### config.mk
export PLATFORM = asap7
export DESIGN_NAME = seg_scan_ctrl
export DESIGN_NICKNAME = d
export VERILOG_FILES = /design/src/rtl/seg_pkg.sv /design/src/rtl/seg_scan_tick.sv /design/src/rtl/seg_scan_ctrl.sv
export SDC_FILE = /design/constraint.sdc
export NUM_CORES = 1
export LEC_CHECK = 0
export BUFFER_PORTS_ARGS = -buffer_cell BUFx3_ASAP7_75t_R
export CELL_PAD_IN_SITES_DETAIL_PLACEMENT = 1
export CELL_PAD_IN_SITES_GLOBAL_PLACEMENT = 1
export CORE_MARGIN = 1
export CORE_UTILIZATION = 42
export CORNER = TC
export DETAILED_ROUTE_END_ITERATION = 8
export GPL_TIMING_DRIVEN = 1
export PLACE_DENSITY_LB_ADDON = 0.1
export SETUP_SLACK_MARGIN = 15.0
export SLEW_MARGIN = 20
export SYNTH_ARGS = -nofsm -noshare
export SYNTH_HDL_FRONTEND = slang
export SYNTH_HIERARCHICAL = 1
export SYNTH_MINIMUM_KEEP_SIZE = 0
export SYNTH_SLANG_ARGS = --single-unit
### constraint.sdc
# times in ps, capacitances in fF
create_clock -name clk -period 310 [get_ports clk]
set_input_delay 46.5 -clock clk [delete_from_list [all_inputs] [get_ports clk]]
set_output_delay 46.5 -clock clk [all_outputs]
set_load 2 [all_outputs]
### src/rtl/seg_pkg.sv
// -----------------------------------------------------------------------------
// seg_pkg
// Shared definitions for the 7-segment scan controller: scan FSM states, the
// "all digits off" enable pattern, digit count, BCD nibble width and a helper
// that sizes counters from their divisors.
// -----------------------------------------------------------------------------
package seg_pkg;

  localparam int NUM_DIGITS = 4;
  localparam int BCD_W      = 4;

  // Common-anode enables are active-low, so all ones means every digit dark.
  localparam logic [NUM_DIGITS-1:0] DIGITS_OFF = '1;

  typedef enum logic {
    GUARD = 1'b0,
    DRIVE = 1'b1
  } scan_state_e;

  // Counter width for a divide-by-div counter; never narrower than one bit.
  function automatic int cnt_w(input int div);
    return (div > 1) ? $clog2(div) : 1;
  endfunction

endpackage

### src/rtl/seg_scan_tick.sv
// -----------------------------------------------------------------------------
// seg_scan_tick
// Timebase for the scan controller: a slot counter that splits every digit
// slot into a guard part and a drive part, plus a frame counter that derives
// the blink phase.
//
// Ports:
//   clk           system clock
//   rst           synchronous reset, active-low
//   last_digit_i  the slot currently running belongs to the last digit
//   slot_end_o    last cycle of the current digit slot
//   guard_end_o   last cycle of the guard part of the current slot
//   frame_end_o   last cycle of the last digit's slot (frame boundary)
//   blink_phase_o 1 = blinking digits visible, 0 = blinking digits dark
// -----------------------------------------------------------------------------
module seg_scan_tick
  import seg_pkg::*;
#(
  parameter int unsigned REFRESH_DIV  = 50000,
  parameter int unsigned GUARD_CYCLES = 16,
  parameter int unsigned BLINK_DIV    = 25
) (
  input  logic clk,
  input  logic rst,
  input  logic last_digit_i,
  output logic slot_end_o,
  output logic guard_end_o,
  output logic frame_end_o,
  output logic blink_phase_o
);

  localparam int SLOT_W  = cnt_w(REFRESH_DIV);
  localparam int FRAME_W = cnt_w(BLINK_DIV);

  localparam logic [SLOT_W-1:0]  SLOT_LAST  = SLOT_W'(REFRESH_DIV - 1);
  localparam logic [SLOT_W-1:0]  GUARD_LAST = SLOT_W'(GUARD_CYCLES - 1);
  localparam logic [FRAME_W-1:0] FRAME_LAST = FRAME_W'(BLINK_DIV - 1);

  logic [SLOT_W-1:0]  slot_q, slot_d;
  logic [FRAME_W-1:0] frame_q, frame_d;
  logic               blink_q, blink_d;

  assign slot_end_o    = (slot_q == SLOT_LAST);
  assign guard_end_o   = (slot_q == GUARD_LAST);
  assign frame_end_o   = slot_end_o && last_digit_i;
  assign blink_phase_o = blink_q;

  // NOTE: every signal written here gets a default first, so no path through
  // the block leaves it unassigned and no latch is inferred.
  always_comb begin
    slot_d  = slot_end_o ? '0 : slot_q + 1'b1;
    frame_d = frame_q;
    blink_d = blink_q;
    if (frame_end_o) begin
      if (frame_q == FRAME_LAST) begin
        frame_d = '0;
        blink_d = ~blink_q;
      end else begin
        frame_d = frame_q + 1'b1;
      end
    end
  end

  // NOTE: state registers use non-blocking assignments so every flop samples
  // the pre-edge values, independent of statement order.
  always_ff @(posedge clk) begin
    if (!rst) begin
      slot_q  <= '0;
      frame_q <= '0;
      blink_q <= 1'b1;
    end else begin
      slot_q  <= slot_d;
      frame_q <= frame_d;
      blink_q <= blink_d;
    end
  end

endmodule

### src/rtl/seg_scan_ctrl.sv
// -----------------------------------------------------------------------------
// seg_scan_ctrl
// Time-multiplexed scan controller sharing one BCD-to-7-segment decoder over
// four common-anode digits. A loaded BCD word is held in a shadow register
// and copied to the displayed (active) register only at frame boundaries, so
// a frame never shows a mix of old and new digits. Each digit slot starts with
// a dark guard interval before its enable is driven low.
//
// Ports:
//   clk          system clock
//   rst          synchronous reset, active-low
//   load         accept load_value this cycle (pulse or level)
//   load_value   four BCD nibbles, [3:0] = digit0 (rightmost)
//   blank_mask   bit i forces digit i dark (live)
//   blink_mask   bit i makes digit i blink (live)
//   load_pending an accepted value is waiting for the next frame boundary
//   seg_input    nibble for the shared decoder (currently selected digit)
//   digit_en     active-low digit enables, at most one low
//   frame_done   pulse on the last cycle of the last digit's slot
// -----------------------------------------------------------------------------
module seg_scan_ctrl
  import seg_pkg::*;
#(
  parameter int unsigned REFRESH_DIV  = 50000,
  parameter int unsigned GUARD_CYCLES = 16,
  parameter int unsigned BLINK_DIV    = 25
) (
  input  logic                          clk,
  input  logic                          rst,
  input  logic                          load,
  input  logic [NUM_DIGITS*BCD_W-1:0]   load_value,
  input  logic [NUM_DIGITS-1:0]         blank_mask,
  input  logic [NUM_DIGITS-1:0]         blink_mask,
  output logic                          load_pending,
  output logic [BCD_W-1:0]              seg_input,
  output logic [NUM_DIGITS-1:0]         digit_en,
  output logic                          frame_done
);

  localparam int IDX_W = cnt_w(NUM_DIGITS);
  localparam logic [IDX_W-1:0] IDX_LAST = IDX_W'(NUM_DIGITS - 1);

  scan_state_e                  state_q, state_d;
  logic [IDX_W-1:0]             idx_q, idx_d;
  logic [NUM_DIGITS*BCD_W-1:0]  shadow_q, shadow_d;
  logic [NUM_DIGITS*BCD_W-1:0]  active_q, active_d;
  logic                         pending_q, pending_d;
  logic [BCD_W-1:0]             seg_q, seg_d;

  logic slot_end, guard_end, frame_end, blink_phase;

  seg_scan_tick #(
    .REFRESH_DIV  (REFRESH_DIV),
    .GUARD_CYCLES (GUARD_CYCLES),
    .BLINK_DIV    (BLINK_DIV)
  ) u_tick (
    .clk           (clk),
    .rst           (rst),
    .last_digit_i  (idx_q == IDX_LAST),
    .slot_end_o    (slot_end),
    .guard_end_o   (guard_end),
    .frame_end_o   (frame_end),
    .blink_phase_o (blink_phase)
  );

  always_comb begin
    state_d   = state_q;
    idx_d     = idx_q;
    shadow_d  = shadow_q;
    active_d  = active_q;
    pending_d = pending_q;
    seg_d     = seg_q;
    digit_en  = DIGITS_OFF;

    // Last load in a frame wins; shadow is always written so that the
    // unconditional shadow->active copy at later boundaries keeps it.
    if (load) begin
      shadow_d  = load_value;
      pending_d = 1'b1;
    end
    if (frame_end) begin
      active_d  = load ? load_value : shadow_q;
      pending_d = 1'b0;
    end

    case (state_q)
      GUARD: begin
        if (guard_end) state_d = DRIVE;
      end
      DRIVE: begin
        // Blanking wins over blinking.
        if (!(blank_mask[idx_q] || (blink_mask[idx_q] && !blink_phase))) begin
          digit_en[idx_q] = 1'b0;
        end
        if (slot_end) begin
          state_d = GUARD;
          idx_d   = (idx_q == IDX_LAST) ? '0 : idx_q + 1'b1;
          // Nibble is taken from the post-boundary active word so the first
          // digit of a new frame already shows the new value.
          seg_d   = active_d[idx_d*BCD_W +: BCD_W];
        end
      end
      default: state_d = GUARD;
    endcase
  end

  always_ff @(posedge clk) begin
    if (!rst) begin
      state_q   <= GUARD;
      idx_q     <= '0;
      shadow_q  <= '0;
      active_q  <= '0;
      pending_q <= 1'b0;
      seg_q     <= '0;
    end else begin
      state_q   <= state_d;
      idx_q     <= idx_d;
      shadow_q  <= shadow_d;
      active_q  <= active_d;
      pending_q <= pending_d;
      seg_q     <= seg_d;
    end
  end

  assign load_pending = pending_q;
  assign seg_input    = seg_q;
  assign frame_done   = frame_end;

endmodule
==> results of run 1 <==
final cells by class:
cell class / count / area [um^2]
Fill cell: 715 / 46.38
Multi-Input combinational cell: 226 / 23.85
Sequential cell: 62 / 18.08
Timing Repair Buffer: 76 / 7.348
Clock buffer: 14 / 2.158
Tap cell: 74 / 2.158
Inverter: 27 / 1.371
Timing Repair inverter: 3 / 0.4666
Clock inverter: 2 / 0.1458
metal layers:
metal / GRT usage [%] / up-vias / part of all wire, % / wire length [um]
M3: 13.38 / 130 / 44 / 402
M6: 0 / 0 / 0 / 0
M4: 1.951 / 24 / 6.7 / 61
M2: 19.08 / 1773 / 47 / 430
M5: 2.570 / 0 / 2.5 / 23
M1: - / 1323 / - / -
M7: 0 / - / 0 / 0
cells by family (layout without fill, tap and decap cells):
group                  count (synthesis)  after routing  share of synthesized area [%]
AO/OA/AOI/OAI                         78             79                          20.32
XOR/XNOR                               5              5                          1.814
flip-flops                            62             62                          40.90
AND/OR/NAND/NOR                      142            142                          29.85
buffers and inverters                 47            122                          7.124
worst max-delay path: cells and delay by family (launching register included):
kind,cells,cell delay [ps]
buf+inv,4,70
compound gates,2,57
simple gates,4,138
flops,1,69
sequential cells by signal, summed over array words and instances (netlist names):
register / cells
u_tick/slot_q: 16
idx_q: 2
u_tick/frame_q: 5
load_pending: 1
seg_input: 4
state_q: 1
u_tick/blink_phase_o: 1
shadow_q: 16
active_q: 16
synth_stat cells, drive strengths merged, types with 2 or more instances:
cell type / instances
OR5: 7
NOR2: 20
NOR3: 2
AO21: 15
AND2: 30
AND3: 21
OA31: 5
OR4: 12
OR3: 20
AND4: 3
OAI21: 7
OA211: 25
INV: 27
XNOR2: 2
AND5: 3
AO32: 4
OA21: 21
BUF: 20
NAND2: 19
DFFHQN: 62
XOR2: 3
OR2: 4
how the worst min path moves through the flow:
stage                            startpoint                                end  slack [ps]  cells after the start
finish                       load_value[13]            shadow_q[13]$_SDFF_PN0_          19                      3
detailed placement  active_q[12]$_SDFF_PN0_            active_q[12]$_SDFF_PN0_          64                      2
floorplan                               rst  u_tick/blink_phase_o$_SDFFE_PN1P_          62                      2
global placement    active_q[10]$_SDFF_PN0_            active_q[10]$_SDFF_PN0_          64                      2
CTS                           load_value[3]             shadow_q[3]$_SDFF_PN0_          16                      3
global route                 load_value[13]            shadow_q[13]$_SDFF_PN0_          11                      3
per-stage QoR:
step	TNS, ps	worst slack, ps	cells
after floorplan	-99.95	-24.13	334
after global placement	-62.37	-18.07	445
after detailed placement	-109.9	-25.08	445
after CTS	-259.9	-27.19	476
after global routing	-459.8	-39.66	484
final	-329.3	-31.55	484
what timing repair did:
| action | in CTS | in global routing |
|---|---|---|
| pin swaps | 17 | 17 |
| resized for setup | 37 | 5 |
| gates cloned | 2 | 3 |
| setup buffers | 13 | 5 |
| setup endpoints to repair | 27 | 30 |
report_power, final:
part	internal (mW)	leakage (nW)	switching (mW)
Combinational	0.0186	44.2	0.0146
Clock	0.136	3.12	0.0922
Sequential	0.240	13.7	0.00234
Total	0.394	61.0	0.109
==> qor.yml, run 1 <==
drv_cap: 0
portBuffers: 36
ir_drop_mv: 3.628
powerDensity_nw_per_um2: 9058
post-route-util_pct: 54.51
ioPinCount: 37
cts_hold_buf: 0
synth_area_um2: 44.21
crit_path_start_kind: "register"
row_count: 37
htree_levels: 3
synth-async-reset-ratio_pct: 0
clkLatencyLatePin_ps: 62
ys.warnings.count: 33
violations: "negative setup slack"
grt_pass1_wl_um: 1474
max_freq_ghz: 2.928
dpl-instance-area_um2: 49.60
final.setup.worst_slack_ps: -31.55
initial_core_util_pct: 43.36
die_h_um: 12.26
drc_errors: 0
period_minus_slack_ps: 341.5
syn_inst: 334
endpoint_kind: "register"
tightestPinTransition_ps: 121.0
dr.pass1.iters: 4
ys_seq_elements: 62
ys.flop_type: "DFFHQNx1"
hold_path.class: "input port to register"
synth_nets: 361
finalClockSkew_ps: 6.096
grt_usage_pct: 7.519
power_leakage_nw: 61.02
path_cells: "INVx1, AND5x1, AND5x2, AND2x4, BUFx3, BUFx12f, INVx8, OR3x1, AO32x1, OA31x2"
mostFrequentLayoutCell: "BUFx3"
synthTopCellsByArea: "DFFHQNx1 41%, OA211x2 6.6%, AND2x2 5.9%"
drive_above_1_share_pct: 48.78
seq_area_frac_synth_pct: 40.90
path_max_fanout: 8
ant_nets: 0
die_area_um2: 150.3
wl_per_cell_um: 1.895
nets: 432
slowest_delay_ps: 69
r2r.worst_path.cells: 10
slew_violations: 0
r2r_end: "seg_input[0]$_SDFFE_PN0P_"
synth_cell_types: 29
vias: 3250
r2r_setup_slack_ps: -32
cts_buffers: 9
setup_viol: 20
arrival_ps: 401
overflow: 0
grt_max_degree: 47
die_w_um: 12.26
via_per_inst: 6.715
cp-startpoint: "u_tick/slot_q[3]$_SDFF_PP0_"
gp_congestion: 0.5109
drtIter0Drc: 48
cts.sinks: 62
required_ps: 370
yosysTopAreaCell: "DFFHQNx1"
diodes: 0
core_um2: 102.0
syn_area_per_cell_um2: 0.1324
fin_crit_sh_pct: 110.2
rsz0062_at_grt: "true"
max_slew_margin_pct: 62.20
r2r_start: "u_tick/slot_q[3]$_SDFF_PP0_"
dpl.hpwl_um: 601.1
cts_tree: "done"
detail_route.wirelength_um: 917
cts-root-buf: "BUFx2"
synth_top_area_share_pct: 40.90
grt_pass1_vias: 3161
worstSetupPathType: "register to register"
status: "complete, but fails checks"
design_area_um2: 55.58
final_hold_viol_count: 0
p_total_uw: 503.4
hold_ws_ps: 18.51
clk_path_buf_depth: 2
cp-endpoint: "seg_input[0]$_SDFFE_PN0P_"
crit_path_top_delay_cell: "DFFHQNx1"
clkTransAtPathRegs_ps: 37
areaGrowthSynthToFinish_pct: 25.72
final_cell_mix: "70 x BUFx3, 62 x DFFHQNx1, 27 x AND2x2"
Power figures use the tool's default switching activity.
==> run 2, diff against run 1 <==
--- a/config.mk
+++ b/config.mk
@@ -11,6 +11,7 @@
 export CORE_MARGIN = 1
 export CORE_UTILIZATION = 42
 export CORNER = TC
+export CTS_CLUSTER_DIAMETER = 50
 export DETAILED_ROUTE_END_ITERATION = 8
 export GPL_TIMING_DRIVEN = 1
 export PLACE_DENSITY_LB_ADDON = 0.1
@@ -21,3 +22,4 @@
 export SYNTH_HIERARCHICAL = 1
 export SYNTH_MINIMUM_KEEP_SIZE = 0
 export SYNTH_SLANG_ARGS = --single-unit
+export TNS_END_PERCENT = 10
==> run 2 against run 1 <==
- die area is the same
- sequential share of layout area grew 1.2 points
- largest power group unchanged
- the flow still finishes with violations (negative setup slack)
- register-to-register slack gained 12 ps
- global-route usage grew 0.071 points
- worst hold slack gained 0.60 ps
==> qor.yml, run 2 (synthesized netlist as in run 1, its figures left out) <==
gp_congestion: 0.5097
initial_core_util_pct: 43.36
cts-root-buf: "BUFx2"
cts_buffers: 9
period_minus_slack_ps: 345.4
nFillCells: 717
slowest_delay_ps: 62
dr.pass1.iters: 4
diodes: 0
violations: "negative setup slack"
hold_ws_ps: 19.11
row_count: 37
overflow: 0
final_cells: 476
clkTransAtPathRegs_ps: 34
slew_violations: 0
drc_errors: 0
crit_path_start_kind: "register"
tightestPinTransition_ps: 100.8
dpl-instance-area_um2: 50.39
dp.cells: 452
hold_depth: 3
critPathTopFamily: "simple AND/OR/NAND/NOR gates"
top_regs: "active_q x16, shadow_q x16, u_tick/slot_q x16"
portBuffers: 36
r2r_start: "u_tick/slot_q[1]$_SDFF_PP0_"
die_h_um: 12.26
final_cell_mix: "65 x BUFx3, 62 x DFFHQNx1, 27 x AND2x2"
grt_max_degree: 34
core_um2: 102.0
design_area_um2: 53.60
power_leakage_nw: 56.61
drtIter0Drc: 113
endpoint_kind: "primary output"
areaGrowthSynthToFinish_pct: 21.24
setup_viol: 12
path_max_fanout: 2
r2r_setup_slack_ps: -20
hp-start: "load_value[15]"
grt_usage_pct: 7.590
arrival_ps: 299
status: "complete, but fails checks"
crit_path_top_delay_cell: "DFFHQNx1"
wl_m4_um: 55
finalClockSkew_ps: 5.277
drive_above_1_share_pct: 46.27
path_cells: "NOR3x1, AND5x1, AND5x1, AND2x4, BUFx6f, BUFx12f, BUFx6f"
ir_drop_mv: 3.293
timing.setup.tns_ps: -167.1
vias: 3201
final.setup.worst_slack_ps: -35.36
fin_crit_sh_pct: 111.4
cts_tree: "done"
routed-wl-m3_um: 384
max_slew_margin_pct: 68.49
r2r_end: "seg_input[1]$_SDFFE_PN0P_"
powerDensity_nw_per_um2: 8849
hold_path.class: "input port to register"
cts.sinks: 62
hold_path_end: "shadow_q[15]$_SDFF_PN0_"
final_hold_viol_count: 0
required_ps: 264
drv_cap: 0
critPathBufInv: 3
grt_pass1_wl_um: 1472
ant_nets: 0
r2r.worst_path.cells: 10
p_total_uw: 474.3
die_w_um: 12.26
mostFrequentLayoutCell: "BUFx3"
worstSetupPathType: "register to primary output"
die_area_um2: 150.3
grt_pass1_vias: 3118
detail_route.wirelength_um: 896
drt-m2-wl_um: 431
post-place-ws_ps: -7.384
clk_path_buf_depth: 2
dpl.hpwl_um: 637.9
wl_per_cell_um: 1.882
via_per_inst: 6.725
nets: 424
post-route-util_pct: 52.57
htree_levels: 3
max_freq_ghz: 2.896
ioPinCount: 37
rsz0062_at_grt: "true"
clkLatencyLatePin_ps: 62
==> run 2: changes by cell type in the layout (fill, tap and decap cells not counted), moves of 2 or more <==
| cell | before | now |
|---|---|---|
| BUFx3 | 70 | 65 |
| NAND2x1 | 12 | 17 |
| NAND2x2 | 7 | 2 |
| BUFx10 | 0 | 3 |
| BUFx6f | 3 | 6 |
| BUFx12f | 3 | 1 |
| BUFx24 | 3 | 1 |
| INVx11 | 2 | 0 |
| INVx3 | 2 | 0 |
==> run 2: worst max path at each step <==
stage                                 from                   endpoint  cells past startpoint
2_1_floorplan  u_tick/slot_q[0]$_SDFF_PP0_  seg_input[1]$_SDFFE_PN0P_                     11
3_3_place_gp   u_tick/slot_q[0]$_SDFF_PP0_  seg_input[0]$_SDFFE_PN0P_                      9
3_5_place_dp   u_tick/slot_q[0]$_SDFF_PP0_  seg_input[0]$_SDFFE_PN0P_                      9
4_1_cts        u_tick/slot_q[1]$_SDFF_PP0_                 frame_done                      7
5_1_grt        u_tick/slot_q[1]$_SDFF_PP0_                 frame_done                      7
6_report       u_tick/slot_q[1]$_SDFF_PP0_                 frame_done                      7
==> run 2: layer usage <==
| layer | track usage [%] | up-vias | part of all wire, % |
|---|---|---|---|
| M2 | 19.83 | 1745 | 48 |
| M7 | 0 | - | 0 |
| M3 | 12.99 | 127 | 43 |
| M6 | 0 | 0 | 0 |
| M1 | - | 1305 | - |
| M5 | 2.764 | 0 | 2.6 |
| M4 | 1.818 | 24 | 6.1 |
==> run 2: final cells by class <==
class / instances / area (um^2) / share of cell area, %
timing repair buffer: 72 / 6.823 / 12.73
tap: 74 / 2.158 / 4.026
multi-input combinational: 225 / 23.28 / 43.44
sequential: 62 / 18.08 / 33.73
clock buffer: 16 / 1.968 / 3.672
inverter: 27 / 1.283 / 2.394
==> run 2: power by group <==
part | leakage [nW] | internal [mW] | switching [mW] | total [mW]
Clock | 2.52 | 0.113 | 0.0863 | 0.199
Combinational | 40.4 | 0.0181 | 0.0148 | 0.0330
Sequential | 13.7 | 0.240 | 0.00226 | 0.242
==> run 2: what timing repair did <==
| action | in CTS | in global routing |
|---|---|---|
| setup buffers | 6 | 2 |
| hold buffers | 0 | 0 |
| gates resized for setup | 11 | 3 |
| pin swaps | 8 | 10 |
| endpoints found under the setup margin | 18 | 39 |
==> run 2: worst register-to-register path, stage delays in order, from the launching register on <==
cell and delay, ps:
DFFHQNx1 62, NOR3x1 19, AND5x1 39, AND5x1 45
AND2x4 23, BUFx3 19, INVx4 9, BUFx6f 21
OR3x1 31, AO32x1 36, OA31x2 25
==> run 3, diff against run 2 <==
--- a/config.mk
+++ b/config.mk
@@ -19,7 +19,5 @@
 export SLEW_MARGIN = 20
 export SYNTH_ARGS = -nofsm -noshare
 export SYNTH_HDL_FRONTEND = slang
-export SYNTH_HIERARCHICAL = 1
-export SYNTH_MINIMUM_KEEP_SIZE = 0
 export SYNTH_SLANG_ARGS = --single-unit
 export TNS_END_PERCENT = 10
==> run 3 against run 2 <==
- the flow still finishes with violations (negative setup slack)
- sequential power is 5% lower
- clock power is 26% lower
- combinational power is 2% lower
- register-to-register slack better by 24 ps
- largest power group unchanged
- utilization is 2.2 points lower
- synthesized cell count is 6.6% lower
- largest cell class unchanged
- die area is 6.7% lower
- first-iteration DRC count is 48% lower
==> qor.yml, run 3 <==
status: "complete, but fails checks"
violations: "negative setup slack"
crit_path_start_kind: "register"
ys.flop_type: "DFFHQNx1"
ir_drop_mv: 2.353
r2r.worst_path.cells: 5
htree_levels: 3
diodes: 0
synth_cell_types: 30
final_cells: 437
powerDensity_nw_per_um2: 8567
vias: 2800
ant_nets: 0
drc_errors: 0
r2r_setup_slack_ps: 4
ioPinCount: 37
initial_core_util_pct: 42.85
r2r_start: "u_tick.slot_q[3]$_SDFF_PP0_"
via_per_inst: 6.407
areaGrowthSynthToFinish_pct: 17.48
yosysTopAreaCell: "DFFHQNx1"
cts_buffers: 9
cp-endpoint: "digit_en[3]"
worstSetupPathType: "register to primary output"
final.setup.worst_slack_ps: -22.58
mostFrequentLayoutCell: "DFFHQNx1"
portBuffers: 36
nets: 387
cts_tree: "done"
clkTransAtPathRegs_ps: 35
die_area_um2: 140.3
die_w_um: 11.84
power_leakage_nw: 47.93
synth_compound_area_share_pct: 15.65
path_max_fanout: 4
cp-startpoint: "idx_q[1]$_SDFFE_PN0P_"
seq_area_frac_synth_pct: 42.26
finalClockSkew_ps: 6.606
yosys.area_share.simple_pct: 32.31
slew_violations: 0
grt_usage_pct: 7.083
cts.sinks: 59
dpl.hpwl_um: 562.9
synthTopCellsByArea: "DFFHQNx1 42%, NAND2x1 7.1%, AND2x2 6.0%"
grt_max_degree: 44
tightestPinTransition_ps: 104.9
final_cell_mix: "59 x DFFHQNx1, 58 x BUFx3, 33 x NAND2x1"
detail_route.wirelength_um: 760
drtIter0Drc: 59
overflow: 0
p_total_uw: 409.7
r2r_end: "u_tick.frame_q[3]$_SDFFE_PN0P_"
synth_fa_ha_area_share_pct: 0
final_hold_viol_count: 0
drive_above_1_share_pct: 40.82
rsz0062_at_grt: "true"
required_ps: 264
fin_crit_sh_pct: 107.3
synth-async-reset-ratio_pct: 0
grt_pass1_vias: 2800
syn_area_per_cell_um2: 0.1305
endpoint_kind: "primary output"
synth_nets: 339
die_h_um: 11.84
hold_ws_ps: 14.50
grt_pass1_wl_um: 1267
top_regs: "shadow_q x16, u_tick.slot_q x16, active_q x13"
synth_comb_area_leader: "simple AND/OR/NAND/NOR gates"
gp_congestion: 0.5415
ys_seq_elements: 59
syn_inst: 312
synth_area_um2: 40.71
yosys-top-cells-count: "59 x DFFHQNx1, 33 x NAND2x1, 28 x AND2x2"
clk_path_buf_depth: 2
period_minus_slack_ps: 332.6
wl_per_cell_um: 1.739
ys.warnings.count: 1
max_freq_ghz: 3.007
dp.cells: 418
synth_xor_area_share_pct: 3.152
post-place-ws_ps: 8.460
timing.setup.tns_ps: -96.20
dr.pass1.iters: 4
clkLatencyLatePin_ps: 64
hold_path.class: "input port to register"
synth_top_area_share_pct: 42.26
setup_viol: 5
arrival_ps: 286
row_count: 36
max_slew_margin_pct: 67.23
synth.most_common_cell: "DFFHQNx1"
drv_cap: 0
cts-root-buf: "BUFx2"
core_um2: 95.00
[run 3: worst min path at each step]
stage                           endpoint                 startpoint  cells past startpoint  slack [ps]
2_1_floorplan  seg_input[0]$_SDFFE_PN0P_  seg_input[0]$_SDFFE_PN0P_                      2          64
4_1_cts          shadow_q[10]$_SDFF_PN0_             load_value[10]                      3          13
3_3_place_gp   seg_input[2]$_SDFFE_PN0P_  seg_input[2]$_SDFFE_PN0P_                      2          66
3_5_place_dp   seg_input[2]$_SDFFE_PN0P_  seg_input[2]$_SDFFE_PN0P_                      2          67
6_report         shadow_q[10]$_SDFF_PN0_             load_value[10]                      3          14
5_1_grt          shadow_q[10]$_SDFF_PN0_             load_value[10]                      3           9
[run 3: cell type report]
type                            instances  area (um^2)
Clock buffer                           11       0.9769
Multi-Input combinational cell        210        20.86
Tap cell                               72        2.100
Timing Repair Buffer                   60        5.365
Clock inverter                          5       0.4228
Sequential cell                        59        17.20
Fill cell                             676        47.18
Inverter                               20       0.8894
[run 3: per-layer routing]
metal | wire length, um | vias up | track usage [%] | share of wire (%)
M2 | 348 | 1519 | 16.53 | 46
M5 | 22 | 0 | 2.620 | 2.9
M1 | - | 1160 | - | -
M3 | 341 | 96 | 13.36 | 45
M6 | 0 | 0 | 0 | 0
M4 | 46 | 25 | 2.268 | 6.1
M7 | 0 | - | 0 | 0
[run 3: worst max-delay path, stage by stage, from the launching register on]
cell      delay (ps)
DFFHQNx1          70
BUFx3             29
AND2x4            18
AO21x1            23
AOI211x1          14
OA21x2            34
NAND2x1           12
BUFx3             22
[run 3: kinds of logic (layout without fill, tap and decap cells)]
group,count (synthesis),after routing
simple gates,142,142
xor+xnor,8,8
buf+inv,43,96
compound gates,60,60
flops,59,59
[run 3: through the flow]
stage | util, % | area [um^2]
final | 50.34 | 47.82
after global routing | 50.34 | 47.82
after CTS | 50.08 | 47.57
after detailed placement | 48.45 | 46.03
after global placement | 48.45 | 46.03
after floorplan | - | 40.71
[run 3: report_power, final]
part | internal, mW | switching [mW] | total (mW)
logic | 0.0181 | 0.0142 | 0.0323
clock network | 0.0562 | 0.0909 | 0.147
registers | 0.228 | 0.00206 | 0.230
total | 0.303 | 0.107 | 0.410
[run 3: repair_timing]
item | 4_1_cts | 5_1_grt
resized for setup | 1 | 2
endpoints found under the setup margin | 7 | 9
hold buffers | 0 | 0
setup buffers | 1 | 2
pin swaps | 5 | 10
